### config.mk
export PLATFORM = ihp-sg13g2
export DESIGN_NAME = mux_nx1_rr_flat
export DESIGN_NICKNAME = d
export VERILOG_FILES = /design/src/rtl/mux_nx1_rr_if.sv /design/src/rtl/mux_nx1_rr.sv /design/src/flat_wrapper.sv
export SDC_FILE = /design/constraint.sdc
export NUM_CORES = 1
export LEC_CHECK = 0
export BUFFER_PORTS_ARGS = -buffer_cell sg13g2_buf_4
export CAP_MARGIN = 10
export CORE_AREA = 20 20 83 86
export CTS_CLUSTER_DIAMETER = 100
export DETAILED_ROUTE_END_ITERATION = 8
export DIE_AREA = 0 0 103 106
export GPL_TIMING_DRIVEN = 0
export PLACE_DENSITY = 0.67
export SYNTH_ARGS = -nofsm -noshare
export SYNTH_HDL_FRONTEND = slang
export SYNTH_SLANG_ARGS = --single-unit
export TNS_END_PERCENT = 30
### constraint.sdc
create_clock -name clk -period 0.9 [get_ports clk]
set_input_delay 0.135 -clock clk [delete_from_list [all_inputs] [get_ports clk]]
set_output_delay 0.135 -clock clk [all_outputs]
set_load 0.005 [all_outputs]
### src/rtl/mux_nx1_rr_if.sv
// Lane-side and serializer-side signals of the N:1 lane merger, grouped as one bus.
// master = lane staging + serializer side, slave = the merger itself.
interface mux_nx1_rr_if #(
    parameter int WIDTH = 8,
    parameter int LANES = 4,
    parameter int LW    = (LANES > 1) ? $clog2(LANES) : 1
) ();
    logic                   enable;
    logic [LANES*WIDTH-1:0] in_data;
    logic [LANES-1:0]       in_valid;
    logic [LANES-1:0]       in_ack;
    logic [WIDTH-1:0]       out_data;
    logic                   out_valid;
    logic [LW-1:0]          out_lane;

    modport master (
        output enable,
        output in_data,
        output in_valid,
        input  in_ack,
        input  out_data,
        input  out_valid,
        input  out_lane
    );

    modport slave (
        input  enable,
        input  in_data,
        input  in_valid,
        output in_ack,
        output out_data,
        output out_valid,
        output out_lane
    );
endinterface

### src/rtl/mux_nx1_rr.sv
// N:1 lane merger (TDM or skip-idle round-robin); 1-clock registered output latency.
// No downstream backpressure; lanes not acknowledged must hold their word until in_ack.
module mux_nx1_rr #(
    parameter int WIDTH = 8,
    parameter int LANES = 4,
    parameter int MODE  = 0
) (
    input  logic        clk,
    input  logic        reset_L,
    mux_nx1_rr_if.slave bus
);
    localparam int LW = (LANES > 1) ? $clog2(LANES) : 1;

    logic [LW-1:0]    ptr_q, ptr_d;
    logic [WIDTH-1:0] out_data_q, out_data_d;
    logic             out_valid_q, out_valid_d;
    logic [LW-1:0]    out_lane_q, out_lane_d;

    logic             cand_vld;
    logic [LW-1:0]    cand_idx;
    logic             gnt;
    logic [WIDTH-1:0] gnt_data;

    // Modulo-LANES add; base and ofs are both below LANES so one subtract suffices.
    function automatic logic [LW-1:0] wrap_add(input logic [LW-1:0] base, input int ofs);
        logic [LW:0] sum;
        sum = {1'b0, base} + (LW+1)'(ofs);
        if (sum >= (LW+1)'(LANES)) begin
            sum = sum - (LW+1)'(LANES);
        end
        return sum[LW-1:0];
    endfunction

    generate
        if (MODE == 0) begin : g_tdm
            always_comb begin
                cand_vld = bus.in_valid[ptr_q];
                cand_idx = ptr_q;
            end
        end else begin : g_rr
            // Scan from the far end so the lane closest to ptr wins last.
            always_comb begin
                cand_vld = 1'b0;
                cand_idx = ptr_q;
                for (int j = LANES - 1; j >= 0; j--) begin
                    if (bus.in_valid[wrap_add(ptr_q, j)]) begin
                        cand_vld = 1'b1;
                        cand_idx = wrap_add(ptr_q, j);
                    end
                end
            end
        end
    endgenerate

    // Gating with reset_L drops any word offered while reset is asserted.
    assign gnt      = cand_vld & bus.enable & reset_L;
    assign gnt_data = bus.in_data[int'(cand_idx)*WIDTH +: WIDTH];

    always_comb begin
        bus.in_ack = '0;
        if (gnt) begin
            bus.in_ack[cand_idx] = 1'b1;
        end
    end

    always_comb begin
        ptr_d = ptr_q;
        if (bus.enable) begin
            if (MODE == 0) begin
                ptr_d = wrap_add(ptr_q, 1);
            end else if (gnt) begin
                ptr_d = wrap_add(cand_idx, 1);
            end
        end
    end

    always_comb begin
        out_valid_d = gnt;
        out_data_d  = out_data_q;
        out_lane_d  = out_lane_q;
        if (gnt) begin
            out_data_d = gnt_data;
            out_lane_d = cand_idx;
        end
    end

    always_ff @(posedge clk or negedge reset_L) begin
        if (!reset_L) begin
            ptr_q       <= '0;
            out_data_q  <= '0;
            out_valid_q <= 1'b0;
            out_lane_q  <= '0;
        end else begin
            ptr_q       <= ptr_d;
            out_data_q  <= out_data_d;
            out_valid_q <= out_valid_d;
            out_lane_q  <= out_lane_d;
        end
    end

    assign bus.out_data  = out_data_q;
    assign bus.out_valid = out_valid_q;
    assign bus.out_lane  = out_lane_q;
endmodule

### src/flat_wrapper.sv
// flat-port wrapper written by rule: the top's interface ports become plain ports
module mux_nx1_rr_flat 
#(
    parameter int WIDTH = 8,
    parameter int LANES = 4,
    parameter int MODE  = 0
)
  (clk, reset_L, bus_enable, bus_in_data, bus_in_valid, bus_in_ack, bus_out_data, bus_out_valid, bus_out_lane);
  mux_nx1_rr_if #(.WIDTH(WIDTH), .LANES(LANES)) bus_i ();
  input  logic clk;
  input  logic reset_L;
  input wire logic [$bits(bus_i.enable)-1:0] bus_enable;
  input wire logic [$bits(bus_i.in_data)-1:0] bus_in_data;
  input wire logic [$bits(bus_i.in_valid)-1:0] bus_in_valid;
  output wire logic [$bits(bus_i.in_ack)-1:0] bus_in_ack;
  output wire logic [$bits(bus_i.out_data)-1:0] bus_out_data;
  output wire logic [$bits(bus_i.out_valid)-1:0] bus_out_valid;
  output wire logic [$bits(bus_i.out_lane)-1:0] bus_out_lane;
  assign bus_i.enable = bus_enable;
  assign bus_i.in_data = bus_in_data;
  assign bus_i.in_valid = bus_in_valid;
  assign bus_in_ack = bus_i.in_ack;
  assign bus_out_data = bus_i.out_data;
  assign bus_out_valid = bus_i.out_valid;
  assign bus_out_lane = bus_i.out_lane;
  mux_nx1_rr #(.WIDTH(WIDTH), .LANES(LANES), .MODE(MODE)) u_core (.clk(clk), .reset_L(reset_L), .bus(bus_i));
endmodule
==> results of run 1 <==
-- area by class of cell --
class                   count  area (µm²)
plain buffers               2        38.1
clock buffers               3        27.2
clock inverters             1        5.44
fillers                   194        1370
inverters                   2        10.9
multi-input cells          31         639
flip-flops and latches     13         640
repair buffers             73        1040
-- logic make-up after synthesis --
family	count (synthesis)	synth area share, %
simple gates	10	6.16
buf+inv	6	7.50
mux	19	37.2
xor+xnor	2	2.14
flops	13	47.0
-- metrics by stage --
stage | power, mW | utilization [%] | setup WS, ns | cell area, µm²
finish | 3.05 | 63.6 | -0.178 | 2400
global route | 3.19 | 63.6 | -0.252 | 2400
CTS | 3.05 | 62.5 | -0.205 | 2360
detailed placement | 2.67 | 57.3 | -0.685 | 2160
global placement | 2.61 | 56.3 | -0.167 | 2130
floorplan | 2.11 | - | -0.0976 | 1360
-- flip-flops by register name, indices dropped and copies added (netlist names) --
signal and flops:
u_core.bus.out_data 8, u_core.bus.out_lane 2, u_core.bus.out_valid 1, u_core.cand_idx 2
-- routing by layer --
metal   wire length [µm]  up-vias  global-route usage (%)
Metal1                 -      357                       -
Metal2              2380      278                    13.5
Metal3              1520        2                    6.98
Metal4                 7        0                       0
Metal5                 0        -                       0
-- report_power, final --
part | switching (mW) | internal (mW) | total [mW]
Combinational | 0.471 | 1.10 | 1.57
Clock | 0.123 | 0.0706 | 0.193
Sequential | 0.112 | 1.17 | 1.28
-- synth_stat cells (all sizes together) --
cell type,instances
nand2,4
xnor2,1
dfrbpq,13
mux2,11
mux4,8
xor2,1
inv,2
buf,4
nor2,4
nand4,2
-- worst max-delay path: cells and delay by family (launching register included) --
kind	cells	cell delay [ns]
buffers and inverters	4	0.36
and+or+nand+nor	2	0.19
DFF	1	0.22
-- final timing paths --
path,from,end,slack (ns),cells past startpoint
max,u_core.cand_idx[1],bus_in_ack[2],-0.18,6
min,bus_enable,u_core.cand_idx[0],0.11,2
max reg2reg,u_core.cand_idx[1],u_core.bus.out_data[1],-0.13,7
min reg2reg,u_core.bus.out_lane[1],u_core.bus.out_lane[1],0.30,2
max in group asynchronous,reset_L,u_core.bus.out_data[2],0.50,2
min in group asynchronous,reset_L,u_core.bus.out_data[3],0.37,2
-- repair_timing --
action | 4_1_cts | 5_1_grt
cloned | 0 | 0
endpoints found under the setup margin | 17 | 14
pin swaps | 3 | 5
gates resized for setup | 19 | 8
setup buffers | 11 | 4
==> impl_metrics.toml, run 1 <==
[timing]
fin_ws_ns = -0.178
whs_ns = 0.109
rsz0062_at_grt = "true"
relSlewSlack_pct = 91.4
fin_crit_sh_pct = 120
clock_skew_ns = 0.00256
drv_fanout = 0
fin_tns_setup_ns = -1.65
fin_crit_ns = 1.08
fmax_mhz = 928
hold_viol_final = 0
maxSlewViolCount = 0
worstMarginPinSlew_ns = 0.217
final-setup-viol-count = 13

[grt]
antenna_found_initial = 0
grt_max_degree = 9
grt.overflow.total = 0
grt_first_pass_wirelength_um = 5500
grt_pass1_vias = 731
track_usage_pct = 4.86

[cts]
cts.path.max_buffers = 2
root_buffer = "buf_2"
hold_buffers = 0
cts_htree_levels = 1
cts.clk_slew.worst_paths_ns = 0.08
insertion_delay_ns = 0.17
cts_tree = "done"
cts.sinks = 13
numCtsBuffers = 3

[flow_run]
cap_viol_max_count = 0

[run_status]
outcome = "complete, but fails checks"
violations = "setup timing"

[cells_and_area]
final_common_cell = "buf_4"
instances_no_fill = 125
nets = 165
mostFrequentLayoutCells = "51 x buf_4, 14 x buf_1, 11 x mux2_1, 11 x dfrbpq_1, 8 x mux4_1"
n_antenna_cell = 0
synthToLayoutAreaGrowth_pct = 77.1
drive_above_1_share_pct = 58.4

[floorplan]
core_um2 = 3770
die_h_um = 106
chipWidth_um = 103
die-area_um2 = 10900
rows = 16
start_util_pct = 35.9
ios = 54
tap_cells = 0

[worst_setup_path]
slowest_stage = "dfrbpq_2"
crit_arrival_ns = 0.94
crit_fanout = 8
end_kind = "primary output"
start_kind = "register"
required_ns = 0.76
max_stage_delay_ns = 0.22
crit_type = "register to primary output"
cp_cell_sequence = "buf_8 -> buf_16 -> nand4_1 -> buf_2 -> nor2_2 -> buf_8"
crit_top_cell = "buf_8"

[drt]
vias_per_cell = 5.10
firstDrtPassIters = 2
antenna_left = 0
wl_um = 3910
drt_iter0_markers = 19
wl_per_cell_um = 31.2
drc = 0
vias = 637

[synth]
ys_seq_elements = 13
synth_area_um2 = 1360
synth_top_area_share_pct = 47.0
synth.area.top_cells = "dfrbpq_1 47%, mux4_1 22%, mux2_1 15%"
syn_area_per_cell_um2 = 27.1
synth_area_leader_cell = "dfrbpq_1"
synth_nets = 89
synth-seq-area-share_pct = 47.0
synth.distinct_cells = 14
ys_warn_count = 1
synth_cells = 50

[placement]
hpwlAfterDp_um = 3250
place_congestion = 0.540
dp_cells = 108
io_buffers = 53

[pwr]
p_leak_nw = 110
cellPowerDensity_nw_per_um2 = 1270
vdd_drop_max_mv = 5.11

[worst_hold_path]
hold_path.class = "input port to register"
No activity file was read; power rests on OpenSTA's default activity.
==> inputs of run 2 (changes only) <==
- PLACE_DENSITY: 0.67 -> 0.64
- clock period: 0.9 -> 1.39 ns (I/O delays scaled with it)
==> run 2 against run 1 <==
  * Routed wire length fell by 11%
  * Worst setup slack improved by 0.30 ns
  * Flip-flop and latch count unchanged
  * Sequential power fell by 36%
  * Utilization decreased by 4.9 points
  * First-iteration DRC count down 16%
  * Sequential share of layout area up 2.0 points
  * Register-to-register slack improved by 0.25 ns
  * Critical path type is now register to register
  * Non-clock buffer count down 11
  * The run now ends clean
==> impl_metrics.toml, run 2 (synthesis results as in run 1) <==
[run_status]
outcome = "finished, final reports clean"

[timing]
rsz0062_at_grt = "false"
final-setup-viol-count = 0
hold_viol_final = 0
fin_crit_ns = 1.27
maxSlewViolCount = 0
drv_fanout = 0
fin_crit_sh_pct = 91.3
whs_ns = 0.196
fmax_mhz = 788
worstMarginPinSlew_ns = 0.211
relSlewSlack_pct = 91.6
clock_skew_ns = 0.00189

[pwr]
seq_power_share_pct = 45.2
swShare_pct = 21.3
intPower_mw = 1.42
vdd_drop_max_mv = 4.29
finalPower_mw = 1.81
power.switching_mw = 0.386
power_frac_comb_pct = 48.6
cellPowerDensity_nw_per_um2 = 816
clock_power_share_pct = 6.2
p_leak_nw = 118

[cts]
hold_buffers = 0
cts_tree = "done"
insertion_delay_ns = 0.16
root_buffer = "buf_2"
numCtsBuffers = 3
cts.sinks = 13
cts_htree_levels = 1
cts.clk_slew.worst_paths_ns = 0.07
cts.path.max_buffers = 2

[cells_and_area]
instances_no_fill = 114
nets = 154
largest_reg_flops = 8
final_common_cell = "buf_4"
drive_above_1_share_pct = 54.4
synthToLayoutAreaGrowth_pct = 63.6
mostFrequentLayoutCells = "55 x buf_4, 13 x dfrbpq_1, 11 x mux2_1, 8 x mux4_1, 6 x buf_1"
n_antenna_cell = 0

[grt]
track_usage_pct = 4.63
grt_pass1_vias = 718
antenna_found_initial = 0
grt.overflow.total = 0
grt_max_degree = 9
grt_first_pass_wirelength_um = 5350

[placement]
hpwlAfterDp_um = 3170
dp_cells = 108
place_congestion = 0.586
io_buffers = 53

[worst_setup_path]
cpLargestDelayFamily = "buffers and inverters"
crit_arrival_ns = 1.32
crit_top_cell = "buf_4"
cp_cell_sequence = "buf_4 -> buf_4 -> nand4_1 -> nand2_2 -> buf_8 -> buf_1 -> mux2_1"
end_kind = "register"
r2r_cells = 7
max_stage_delay_ns = 0.21
regToRegSetupSlack_ns = 0.12
cp_num_cells = 7
path_buf_inv = 4
slowest_stage = "mux2_1"
critPathLaunch = "u_core.cand_idx[1]"
crit_fanout = 8
start_kind = "register"
required_ns = 1.44
timing.rr.start = "u_core.cand_idx[1]"
crit_type = "register to register"

[drt]
vias = 575
vias_per_cell = 5.04
wl_um = 3470
drc = 0
wl_per_cell_um = 30.4
drt_iter0_markers = 16
firstDrtPassIters = 3
antenna_left = 0

[floorplan]
tap_cells = 0
die_h_um = 106
die-area_um2 = 10900
chipWidth_um = 103
start_util_pct = 35.9
ios = 54
rows = 16
core_um2 = 3770

[flow_run]
cap_viol_max_count = 0

[worst_hold_path]
hold_start = "bus_enable"
holdPathStages = 2
hold_path.class = "input port to register"
run 2: cell count changes in the layout (fill, tap and decap cells not counted), sizes merged:
cell / change
buf: -11
run 2: path summary, 6_finish.rpt:
check / endpoint
hold / removal: u_core.cand_idx[0]
setup reg to reg: u_core.bus.out_data[4]
max in group asynchronous: u_core.bus.out_data[1]
min in group asynchronous: u_core.bus.out_data[3]
hold reg to reg: u_core.bus.out_lane[1]
setup / recovery: u_core.bus.out_data[4]
run 2: metal layers:
layer / wire length [µm] / GRT usage [%]
Metal3: 1590 / 7.31
Metal4: 0 / 0
Metal2: 1880 / 11.9
Metal5: 0 / 0
run 2: what timing repair did:
action / CTS / global route
setup buffers: 1 / 1
resized for setup: 1 / 1
pin swaps: 1 / 2
endpoints found under the setup margin: 10 / 11
run 2: final cells by class:
cell class                      count  area, µm²
Fill cell                         205       1560
Inverter                            2       10.9
Sequential cell                    13        637
Timing Repair Buffer               60        829
Buffer                              4       90.7
Clock inverter                      1       5.44
Clock buffer                        3       27.2
Multi-Input combinational cell     31        617
run 2: stage by stage:
step | cell area (µm²) | TNS, ns | worst slack, ns | util [%]
2_1_floorplan | 1360 | 0 | 0.354 | -
3_3_place_gp | 2120 | 0 | 0.283 | 56.3
3_5_place_dp | 2160 | -1.16 | -0.153 | 57.3
4_1_cts | 2200 | 0 | 0.0323 | 58.4
5_1_grt | 2220 | 0 | 0.00653 | 58.8
6_report | 2220 | 0 | 0.121 | 58.8
run 2: power by group through the flow:
stage          Sequential (mW)  Clock [mW]  Combinational (mW)
6_report                 0.818       0.111               0.879
2_1_floorplan            0.816           0               0.546
3_5_place_dp             0.831           0               0.890
5_1_grt                  0.835       0.130               0.951
3_3_place_gp             0.827           0               0.865
4_1_cts                  0.824       0.117               0.890
==> inputs of run 3 (changes only) <==
- ABC_AREA: unset -> 1
- CORE_AREA: 20 20 83 86 -> unset
- CORE_MARGIN: unset -> 22
- CORE_UTILIZATION: unset -> 40
- DIE_AREA: 0 0 103 106 -> unset
- PLACE_DENSITY: 0.64 -> 0.7
==> run 3 against run 2 <==
  * Clock power is 7% higher
  * Non-clock buffer count is 10 higher
  * Final area is 17% higher
  * First-iteration DRC count grew to 2.6 times the previous value
  * Critical path depth is 4 higher
  * Global-route usage is 0.95 points higher
  * Utilization is 9.8 points higher
  * Sequential power is 4.8% lower
  * Combinational power is 21% higher
==> impl_metrics.toml, run 3 <==
[worst_setup_path]
rr_endpoint = "u_core.bus.out_data[6]"
end_kind = "primary output"
crit_arrival_ns = 1.16
required_ns = 1.18
timing.rr.start = "u_core.cand_idx[0]"
start_kind = "register"
r2r_cells = 12
crit_type = "register to primary output"
crit_fanout = 8
regToRegSetupSlack_ns = 0.10

[cts]
root_buffer = "buf_2"
cts_htree_levels = 1
cts.sinks = 13
cts.clk_slew.worst_paths_ns = 0.07
cts.path.max_buffers = 2
cts_tree = "done"
numCtsBuffers = 3
insertion_delay_ns = 0.17
hold_buffers = 0

[timing]
clock_skew_ns = 0.00418
final-setup-viol-count = 0
fin_crit_ns = 1.36
maxSlewViolCount = 0
relSlewSlack_pct = 86.3
hold_viol_final = 0
worstMarginPinSlew_ns = 0.344
fmax_mhz = 733
rsz0062_at_grt = "true"
fin_crit_sh_pct = 98.1
drv_fanout = 0
whs_ns = 0.181

[drt]
vias_per_cell = 4.89
firstDrtPassIters = 4
wl_per_cell_um = 23.8
drt_iter0_markers = 41
antenna_left = 0
drc = 0
wl_um = 4460
vias = 914

[worst_hold_path]
hold_path.class = "input port to register"
holdPathStages = 2
hold_start = "bus_enable"
min_to = "u_core.cand_idx[0]"

[floorplan]
die-area_um2 = 11400
tap_cells = 0
core_um2 = 3770
die_h_um = 107
rows = 16
start_util_pct = 41.6
chipWidth_um = 107
ios = 54

[cells_and_area]
n_antenna_cell = 0
largest_reg_flops = 8
mostFrequentLayoutCells = "52 x buf_4, 30 x nand2_1, 16 x nand2_2, 14 x buf_1, 12 x dfrbpq_1"
drive_above_1_share_pct = 45.5
final_common_cell = "buf_4"
nets = 227
synthToLayoutAreaGrowth_pct = 64.7

[grt]
antenna_found_initial = 0
grt_first_pass_wirelength_um = 6740
track_usage_pct = 5.58
grt.overflow.total = 0
grt_max_degree = 9
grt_pass1_vias = 977

[synth]
synth.distinct_cells = 18
ys_warn_count = 1
syn_area_per_cell_um2 = 13.8
synth_area_um2 = 1570
ys_top_cells_by_count = "34 x nand2_1, 13 x dfrbpq_1, 12 x nand2_2, 10 x nor2b_1"
synth_top_area_share_pct = 40.5
ys_seq_elements = 13
synth_nets = 153
synthFlopType = "dfrbpq_1"
yosysMostFrequentCell = "nand2_1"
synth-seq-area-share_pct = 40.5
synth_cells = 114
synth.area.top_cells = "dfrbpq_1 41%, nand2_1 16%, nand2_2 8.3%"
synth_area_leader_cell = "dfrbpq_1"

[pwr]
finalPower_mw = 1.96
cellPowerDensity_nw_per_um2 = 757
p_leak_nw = 97.7
vdd_drop_max_mv = 10.2

[run_status]
outcome = "finished, final reports clean"

[placement]
hpwlAfterDp_um = 3740
io_buffers = 53
place_congestion = 0.575

[flow_run]
cap_viol_max_count = 0
run 3: cell count changes after synthesis, moves of 2 or more:
cell     change
nand4_1      -2
a21oi_1      +8
nor2_1       +4
nand2_1     +31
nor2b_1     +10
buf_2        +2
nor2_2       +2
a22oi_1      +8
mux2_1      -11
mux4_1       -8
inv_1        +3
nand2_2     +11
nand3_1      +4
run 3: critical path, stage by stage, from the launching register on:
cell,delay (ns)
dfrbpq_2,0.22
buf_16,0.08
buf_16,0.07
nor2_2,0.08
buf_8,0.09
nand2_2,0.04
nand2_2,0.04
nor2_2,0.04
nor2b_2,0.08
nand2_2,0.08
nor2_2,0.08
buf_8,0.08
run 3: how the worst max path moves through the flow:
stage / from / endpoint / slack (ns) / cells after the start
after floorplan: u_core.cand_idx[0] / bus_in_ack[2] / 0.42 / 8
after global placement: u_core.cand_idx[0] / bus_in_ack[2] / 0.21 / 9
after detailed placement: u_core.cand_idx[0] / u_core.bus.out_data[1] / -0.17 / 12
after CTS: u_core.cand_idx[0] / bus_in_ack[2] / -0.0005 / 11
after global routing: u_core.cand_idx[0] / bus_in_ack[2] / -0.06 / 11
final: u_core.cand_idx[0] / bus_in_ack[2] / 0.03 / 11
run 3: stage by stage:
| stage | utilization [%] | setup WS [ns] | cell area (µm²) | std cells | setup TNS, ns |
|---|---|---|---|---|---|
| floorplan | - | 0.425 | 1570 | 114 | 0 |
| global placement | 62.0 | 0.213 | 2340 | 167 | 0 |
| detailed placement | 63.4 | -0.173 | 2390 | 174 | -1.60 |
| CTS | 65.3 | -0.000513 | 2470 | 179 | -0.000513 |
| global route | 68.6 | -0.0571 | 2590 | 187 | -0.0604 |
| finish | 68.6 | 0.0263 | 2590 | 187 | 0 |
run 3: what timing repair did:
item | CTS | global route
pin swaps | 1 | 4
gates resized for setup | 9 | 8
endpoints found under the setup margin | 12 | 12
setup buffers | 2 | 8
run 3: final cells by class:
cell class,instances,area [µm²]
Timing Repair Buffer,70,973
Clock buffer,3,27.2
Buffer,4,102
Sequential cell,13,639
Clock inverter,1,5.44
Fill cell,194,1190
Multi-Input combinational cell,90,807
Inverter,6,34.5
run 3: logic make-up (layout without fill, tap and decap cells):
family	count (synthesis)	in the layout	synth area share [%]
buf+inv	11	84	9.24
xor+xnor	1	1	0.924
simple gates	72	72	38.6
flops	13	13	40.5
compound gates	17	17	10.7
run 3: routing by layer:
layer | part of all wire (%) | routed length, µm | track usage (%) | vias up
Metal2 | 58 | 2570 | 14.9 | 386
Metal1 | - | - | - | 522
Metal3 | 42 | 1870 | 8.29 | 6
Metal5 | 0 | 0 | 0 | -
Metal4 | 0.40 | 18 | 0 | 0
run 3: power breakdown:
group / switching (mW) / internal (mW)
registers: 0.0591 / 0.720
clock network: 0.0732 / 0.0455
logic: 0.485 / 0.575
